`config.mk`:
```
export PLATFORM = asap7
export DESIGN_NAME = map_checkpoint_ctrl
export DESIGN_NICKNAME = d
export VERILOG_FILES = /design/src/rtl/map_checkpoint_ctrl.sv
export SDC_FILE = /design/constraint.sdc
export NUM_CORES = 1
export LEC_CHECK = 0
export BUFFER_PORTS_ARGS = -buffer_cell BUFx3_ASAP7_75t_R
export CAP_MARGIN = 20
export CORE_MARGIN = 2
export CORE_UTILIZATION = 38
export CORNER = TC
export CTS_CLUSTER_DIAMETER = 15
export CTS_CLUSTER_SIZE = 14
export DETAILED_ROUTE_END_ITERATION = 10
export PLACE_DENSITY = 0.6
export SYNTH_ARGS = -nofsm -noshare
export SYNTH_HDL_FRONTEND = slang
export SYNTH_SLANG_ARGS = --single-unit
```
`constraint.sdc`:
```
# times in ps, capacitances in fF
create_clock -name clock -period 400 [get_ports clock]
set_input_delay 20 -clock clock [delete_from_list [all_inputs] [get_ports clock]]
set_output_delay 20 -clock clock [all_outputs]
set_load 0.5 [all_outputs]
```
`src/rtl/map_checkpoint_ctrl.sv`:
```
// map_checkpoint_ctrl: branch checkpoint controller for the rename stage.
// Each dispatching branch gets a checkpoint ID in program order, along with a
// copy of the rename map table. While a snapshot is live, CDB completions keep
// its ready bits current. A mispredict frees the offending checkpoint and every
// younger one. One cycle later the controller drives a single-cycle restore of
// the saved table.
// Optional build macro: CKPT_PERF_CNT_EN adds saturating perf counters
// (perf_full_stalls, perf_restores).
//
// Handshake: an allocation happens on a rising edge where alloc_req && alloc_ready.
// alloc_ready depends only on registered state and the current resolve inputs,
// never on alloc_req. restore_valid is a one-cycle strobe with no backpressure.

`ifndef ARCH_REG_SZ
`define ARCH_REG_SZ 8
`endif
`ifndef N
`define N 2
`endif
`ifndef PHYS_REG_W
`define PHYS_REG_W 6
`endif

package map_checkpoint_pkg;
  typedef struct packed {
    logic [`PHYS_REG_W-1:0] phys_reg;
    logic                   ready;
  } MAP_ENTRY;

  typedef struct packed {
    logic                   valid;
    logic [`PHYS_REG_W-1:0] tag;
  } CDB_ENTRY;

  typedef MAP_ENTRY [`ARCH_REG_SZ-1:0] map_table_t;
  typedef CDB_ENTRY [`N-1:0]           cdb_bus_t;
endpackage

module map_checkpoint_ctrl
  import map_checkpoint_pkg::*;
#(
  parameter int NUM_CKPT   = 4,
  parameter int CKPT_IDX_W = $clog2(NUM_CKPT)
) (
  input  logic                  clock,
  input  logic                  reset,
  input  logic                  alloc_req,
  output logic                  alloc_ready,
  output logic [CKPT_IDX_W-1:0] alloc_id,
  input  map_table_t            snapshot_in,
  input  logic                  resolve_valid,
  input  logic [CKPT_IDX_W-1:0] resolve_id,
  input  logic                  resolve_mispredict,
  input  cdb_bus_t              cdb_broadcasts,
  output logic                  restore_valid,
  output map_table_t            restore_table,
  output logic [NUM_CKPT-1:0]   ckpt_valid
`ifdef CKPT_PERF_CNT_EN
  ,
  output logic [31:0]           perf_full_stalls,
  output logic [31:0]           perf_restores
`endif
);

  localparam logic [CKPT_IDX_W-1:0] IDX_ONE = CKPT_IDX_W'(1);

  // Registered state
  map_table_t            r_snap [NUM_CKPT];
  logic [NUM_CKPT-1:0]   r_valid;
  logic [CKPT_IDX_W-1:0] r_head;
  logic [CKPT_IDX_W-1:0] r_tail;
  logic                  r_restore_valid;
  map_table_t            r_restore_table;

  // Combinational decode
  logic                  w_mispredict;
  logic                  w_correct;
  logic                  w_alloc_ready;
  logic                  w_alloc;
  logic [CKPT_IDX_W-1:0] w_dist;
  logic [NUM_CKPT-1:0]   w_kill_mask;
  logic [NUM_CKPT-1:0]   w_valid_nxt;
  logic [CKPT_IDX_W-1:0] w_tail_nxt;
  logic [CKPT_IDX_W-1:0] w_head_nxt;
  logic                  w_head_stop;

  // Force ready on any entry whose physical register completes this cycle.
  function automatic map_table_t cdb_merge(input map_table_t tbl, input cdb_bus_t cdb);
    map_table_t res;
    res = tbl;
    for (int a = 0; a < `ARCH_REG_SZ; a++) begin
      for (int c = 0; c < `N; c++) begin
        if (cdb[c].valid && (cdb[c].tag == tbl[a].phys_reg)) begin
          res[a].ready = 1'b1;
        end
      end
    end
    return res;
  endfunction

  assign w_mispredict  = resolve_valid &&  resolve_mispredict && r_valid[resolve_id];
  assign w_correct     = resolve_valid && !resolve_mispredict && r_valid[resolve_id];
  // A correct resolve in this same cycle does not free a slot early.
  assign w_alloc_ready = !r_valid[r_tail] && !r_restore_valid && !w_mispredict;
  assign w_alloc       = alloc_req && w_alloc_ready;

  assign alloc_ready   = w_alloc_ready;
  assign alloc_id      = r_tail;
  assign ckpt_valid    = r_valid;
  assign restore_valid = r_restore_valid;
  assign restore_table = r_restore_table;

  // Slots from resolve_id up to tail-1 (cyclic) are the mispredicting branch and all younger ones.
  // A zero distance means the tail has wrapped onto a live slot, so every slot is killed.
  always_comb begin
    logic [CKPT_IDX_W-1:0] slot;
    w_kill_mask = '0;
    w_dist      = r_tail - resolve_id;
    slot        = '0;
    for (int i = 0; i < NUM_CKPT; i++) begin
      slot = resolve_id + i[CKPT_IDX_W-1:0];
      if ((w_dist == '0) || (i < int'(w_dist))) begin
        w_kill_mask[slot] = 1'b1;
      end
    end
  end

  // Next live bits and next tail. Alloc, correct-free and mispredict never hit the same slot.
  always_comb begin
    w_valid_nxt = r_valid;
    w_tail_nxt  = r_tail;
    if (w_alloc) begin
      w_valid_nxt[r_tail] = 1'b1;
      w_tail_nxt          = r_tail + IDX_ONE;
    end
    if (w_correct) begin
      w_valid_nxt[resolve_id] = 1'b0;
    end
    if (w_mispredict) begin
      w_valid_nxt = r_valid & ~w_kill_mask;
      w_tail_nxt  = resolve_id;
    end
  end

  // Move the oldest-live pointer past freed slots, stopping at the tail or a live slot.
  always_comb begin
    w_head_nxt  = r_head;
    w_head_stop = 1'b0;
    for (int i = 0; i < NUM_CKPT; i++) begin
      if (!w_head_stop) begin
        if ((w_head_nxt == w_tail_nxt) || w_valid_nxt[w_head_nxt]) begin
          w_head_stop = 1'b1;
        end else begin
          w_head_nxt = w_head_nxt + IDX_ONE;
        end
      end
    end
  end

  // Pointer, live-bit and restore registers.
  always_ff @(posedge clock or posedge reset) begin
    if (reset) begin
      r_valid         <= '0;
      r_head          <= '0;
      r_tail          <= '0;
      r_restore_valid <= 1'b0;
      r_restore_table <= '0;
    end else begin
      r_valid         <= w_valid_nxt;
      r_head          <= w_head_nxt;
      r_tail          <= w_tail_nxt;
      r_restore_valid <= w_mispredict;
      if (w_mispredict) begin
        r_restore_table <= cdb_merge(r_snap[resolve_id], cdb_broadcasts);
      end
    end
  end

  // Snapshot storage: capture on allocation, otherwise keep live snapshots' ready bits current.
  always_ff @(posedge clock) begin
    for (int s = 0; s < NUM_CKPT; s++) begin
      if (w_alloc && (r_tail == s[CKPT_IDX_W-1:0])) begin
        r_snap[s] <= cdb_merge(snapshot_in, cdb_broadcasts);
      end else if (r_valid[s]) begin
        r_snap[s] <= cdb_merge(r_snap[s], cdb_broadcasts);
      end
    end
  end

`ifdef CKPT_PERF_CNT_EN
  logic [31:0] r_perf_full_stalls;
  logic [31:0] r_perf_restores;

  // Saturating counters: stalls caused by a full ring, and restore pulses.
  always_ff @(posedge clock or posedge reset) begin
    if (reset) begin
      r_perf_full_stalls <= '0;
      r_perf_restores    <= '0;
    end else begin
      if (alloc_req && r_valid[r_tail] && (r_perf_full_stalls != 32'hFFFF_FFFF)) begin
        r_perf_full_stalls <= r_perf_full_stalls + 32'd1;
      end
      if (r_restore_valid && (r_perf_restores != 32'hFFFF_FFFF)) begin
        r_perf_restores <= r_perf_restores + 32'd1;
      end
    end
  end

  assign perf_full_stalls = r_perf_full_stalls;
  assign perf_restores    = r_perf_restores;
`endif

endmodule

```
== Word level (Yosys, flattened, before mapping) ==
Memory sizes are Yosys's and may differ from the RTL's.
Cells that the tools add are included.
Widths: inputs -> output; s select.

* Bits in latches: 0
* RAM bits: 224
* Memories kept: 1
* Logic and storage cells: 510
* Flip-flop bits (word level): 63
* Output and inout bits: 64
* Bits in read-only memories: 0

* Reduce and logical (&&, ||, !) cells: 122
* $mul: 0
* Equality and inequality tests: 99
* Shift operators: 0
* Order comparisons: 13
* Bitwise logic cells: 12
* Muxes and demuxes: 239
* Div/mod/pow operators: 0
* $add $sub $neg: 5

{| class="wikitable"
|+ Memory list
! memory !! depth !! bits a word !! rd ports !! clocked after memory_dff !! write ports !! line !! text
|-
| r_snap || 4 || 56 || 5 || 0 || 4 || 68 || <nowiki>map_table_t r_snap [NUM_CKPT];</nowiki>
|}

{| class="wikitable"
|+ Operators by type and width
! operator !! count
|-
| $eq 6x6->1 || 96
|-
| $mux 56 || 4
|-
| $mux 1 || 219
|-
| $logic_and 1x1->1 || 112
|-
| $mux 4 || 7
|-
| $or 4x4->4 || 4
|-
| $lt 2x3->1 const B || 5
|-
| $demux 1 s2 || 5
|-
| $ge 2x1->1 const B || 5
|-
| $and 4x4->4 || 2
|-
| $not 4->4 || 2
|-
| $add 2x1->2 const B || 2
|-
| $add 2x2->2 const B || 2
|-
| $bmux 1 s2 || 2
|-
| $eq 2x2->1 const B || 2
|-
| $logic_not 1->1 || 4
|-
| $logic_not 2->1 || 2
|-
| $lt 1x2->1 const A || 2
|-
| $mux 2 || 2
|-
| $or 1x1->1 || 4
|-
| $logic_or 1x1->1 || 3
|-
| $eq 2x1->1 const B || 1
|-
| $lt 2x2->1 const A || 1
|-
| $reduce_bool 2->1 || 1
|-
| $sub 2x2->2 || 1
|}

== Longest topological paths before layout ==
* Depth after elaboration: 14
* Depth in mapped cells: 11
* Gate-level depth less buffers: 8

== Worst setup path after synthesis ==
OpenSTA, ideal clock, no wires.

* Path kind: reg2reg
* Start: register r_tail[0], in the netlist alloc_id[0]
* End: memory r_snap[0][40] in the netlist's numbering
* Setup slack: 52.7 ps
* Buffers on the path: 3
* Arrival time: 329.8 ps
* Stages on the path, launching flop included: 10
* Clock period less this slack: 347.3 ps
* Cells stage by stage: DFFASRHQNx1 > INVx4 > OA211x2 > OR3x1 > OR5x1 > BUFx6f > BUFx12f > BUFx12f > NAND2x1 > OA21x2

{| class="wikitable"
|+ RTL lines
! element !! line !! text
|-
| start: declaration || 71 || <nowiki>logic [CKPT_IDX_W-1:0] r_tail;</nowiki>
|-
| start signal: assignment || 171 || <nowiki>r_tail <= w_tail_nxt;</nowiki>
|-
| end: declaration || 68 ||
|}

==> impl_metrics.toml <==
[sta]
drv_slew = 0
fin_crit_sh = 0.9537
period_minus_slack_ps = 381.5
rsz0062_at_grt = "no"
tightest_slew_ps = 245.4
setup_tns_ps = 0
setup_viol = 0
finClkSkew_ps = 10.06
hold_viol_final = 0
max_slew_margin = 0.2330
clock.fmax_mhz = 2621

[worst_setup_path]
cpMaxStageDelayCell = "DFFASRHQNx1"
path_class = "reg2reg"
cp_max_fo = 74
critPathBufInv = 3
cpPeakStageDelay_ps = 72
crit_path_end_kind = "register"
critPathLaunchType = "register"
crit_family = "simple AND/OR/NAND/NOR gates"
required_ps = 482
crit_chain = "AND2x2, AO211x2, AO21x2, BUFx10, AND2x2, BUFx6f, NOR2x1, AO21x1, BUFx2"
crit_arrival_ps = 463
cpMostUsedCell = "AND2x2"

[yosys]
synth_flop_cell = "DFFHQNx1"
yosysTopAreaCell = "DFFHQNx1"
ys_ff_latch = 287
ys_top_cells_by_area = "DFFHQNx1 20%, XOR2x2 19%, XNOR2x2 9.7%"
synth_area_um2 = 328.3
async_flop_share = 0.2195
yosysWarningCount = 1
ys_seq_area_frac = 0.2717
synth.distinct_cells = 41
syn_inst = 2488
syn-mean-instance-area_um2 = 0.1320
yosysTopAreaCellShare = 0.1990

[routing]
drtPass1Iterations = 5
dr_total_vias = 25090
drtIter0Drc = 552
viasPerCell = 7.978
routed_wl_um = 9834
antenna_left = 0
wl_per_cell_um = 3.127
drcViolationCount = 0

[finish]
antenna_cells = 0
final_nets = 2942
syn2layout_area_growth_pct = 13.87
final_area_um2 = 373.8
drive_gt1_frac = 0.5251

[floorplan]
die_x_um = 33.39
die_area_mm2 = 0.001115
rows = 108
die_y_um = 33.39
core_area_um2 = 855.0
io_pins = 141
start_util = 0.3840

[clock_network]
insertion_delay_ps = 96
cts_root_buf = "BUFx8"
cts.clk_slew.worst_paths_ps = 15
post-cts-setup-buffers = 0
cts_tree = "built"
cts_buffers = 24
cts.sinks = 287
clockBufferDepth = 3
ctsHtreeMaxLevel = 1

[grt]
grt_overflow = 0
grt_pass1_wl_um = 13960
grtUsageTotal = 0.1017
grt_pass1_vias = 21620
grt_max_degree = 75

[power_and_ir_drop]
irDropWorstVdd_mv = 4.895
clockPowerShare = 0.123
p_comb_frac = 0.535
p_int_uw = 4115
swShare = 0.3365
power_leakage_uw = 0.3029
switchingPower_uw = 2088
seqPwrFrac = 0.342
cellPowerDensity_mw_per_mm2 = 16590

[worst_hold_path]
hp-class = "in2reg"

[status]
outcome = "completed"

[run]
max-cap-violations = 0

[place]
place_area_um2 = 349.4
port_buffers = 140
globalplace.congestion = 0.5988
dp_hpwl_um = 6962
metal layers:
metal / global-route usage / wire length, um / up-vias
M7: 0 / 0 / -
M6: 0 / 0 / 0
M5: 0.01636 / 242 / 4
M4: 0.02420 / 1127 / 171
M3: 0.2008 / 4545 / 1760
M2: 0.2519 / 3919 / 14180
M1: - / - / 8979
path summary, 6_finish.rpt:
| path | start | to | slack, ps | cells past startpoint |
|---|---|---|---|---|
| min | snapshot_in[21] | r_snap[3][21] | 7 | 4 |
| max in group asynchronous | reset | restore_table[18] | 281 | 5 |
| max reg2reg | ckpt_valid[3] | r_snap[1][29] | 19 | 9 |
| max | ckpt_valid[3] | r_snap[1][29] | 19 | 9 |
| min reg2reg | restore_table[9] | restore_table[9] | 59 | 1 |
| min in group asynchronous | reset | restore_table[24] | 13 | 4 |
what timing repair did:
| action | CTS | global route |
|---|---|---|
| setup endpoints to repair | 0 | 0 |
| hold buffers | 220 | 0 |
| gates resized for setup | 0 | 0 |
| hold endpoints to repair | 281 | 0 |
kinds of logic after synthesis:
logic type / share of synthesized area
AOI/OAI and AO/OA: 0.1811
DFF: 0.2717
buffers and inverters: 0.06897
adders and majority gates: 0.0007994
other: 0.0001332
xor gates and xnor gates: 0.2902
and+or+nand+nor: 0.1871
state kept, by name, summed over array words and instances (netlist names):
register       flops
alloc_id           2
ckpt_valid         4
restore_table     56
r_snap           224
restore_valid      1
cells in the mapped netlist, types with 2 or more instances:
| cell | number |
|---|---|
| AND2x2 | 84 |
| AND3x1 | 40 |
| AND4x1 | 150 |
| AND5x1 | 21 |
| AO211x2 | 2 |
| AO21x1 | 256 |
| AO221x1 | 13 |
| AO222x2 | 4 |
| AO31x2 | 2 |
| AOI211x1 | 3 |
| AOI21x1 | 44 |
| AOI22x1 | 5 |
| BUFx12f | 2 |
| BUFx2 | 161 |
| BUFx3 | 30 |
| BUFx4f | 2 |
| BUFx6f | 3 |
| DFFASRHQNx1 | 63 |
| DFFHQNx1 | 224 |
| INVx1 | 156 |
| INVx2 | 3 |
| MAJx2 | 2 |
| NAND2x1 | 153 |
| NOR2x1 | 119 |
| OA211x2 | 67 |
| OA21x2 | 165 |
| OA22x2 | 11 |
| OAI21x1 | 5 |
| OR2x2 | 46 |
| OR3x1 | 47 |
| OR5x1 | 3 |
| XNOR2x2 | 198 |
| XOR2x2 | 396 |
tightest hold or removal path: cells and delay by family:
| kind | cells | cell delay [ps] |
|---|---|---|
| buf+inv | 2 | 28 |
| compound gates | 1 | 26 |
| simple gates | 1 | 24 |
through the flow:
stage | setup slack (ps) | cells | total power [uW] | hold slack, ps | util
floorplan | 52.68 | 2550 | 4729 | 28.20 | -
global placement | 27.45 | 2890 | 5270 | 53.08 | 0.4087
detailed placement | 30.33 | 2890 | 5307 | 53.37 | 0.4087
CTS | 26.28 | 3145 | 6184 | 2.380 | 0.4372
global route | 8.502 | 3145 | 6383 | 1.812 | 0.4372
finish | 18.50 | 3145 | 6203 | 6.967 | 0.4372
power groups by stage:
stage / Clock [uW] / Sequential, uW / Combinational (uW)
2_1_floorplan: 0 / 2050 / 2670
3_3_place_gp: 0 / 2130 / 3140
3_5_place_dp: 0 / 2140 / 3160
4_1_cts: 763 / 2120 / 3300
5_1_grt: 791 / 2150 / 3440
6_report: 761 / 2120 / 3320
cell type report:
type / count / area, um^2
tap: 271 / 7.902
fill: 4215 / 481.2
inverter: 160 / 7.130
multi-input combinational: 1842 / 216.4
clock buffer: 34 / 8.238
timing repair buffer: 487 / 42.05
clock inverter: 1 / 0.1166
sequential: 287 / 89.20
tie: 63 / 2.756
cell usage in the layout, fill, tap and decap left out, types with 47 or more instances in the layout:
| master | n |
|---|---|
| AND2x2 | 84 |
| DFFASRHQNx1 | 63 |
| NOR2x1 | 119 |
| INVx1 | 154 |
| BUFx2 | 229 |
| AND4x1 | 150 |
| XNOR2x2 | 198 |
| TIEHIx1 | 63 |
| OA211x2 | 67 |
| NAND2x1 | 153 |
| AO21x1 | 255 |
| OA21x2 | 165 |
| DFFHQNx1 | 224 |
| OR3x1 | 47 |
| XOR2x2 | 396 |
| BUFx3 | 225 |
Power figures use the tool's default switching activity.
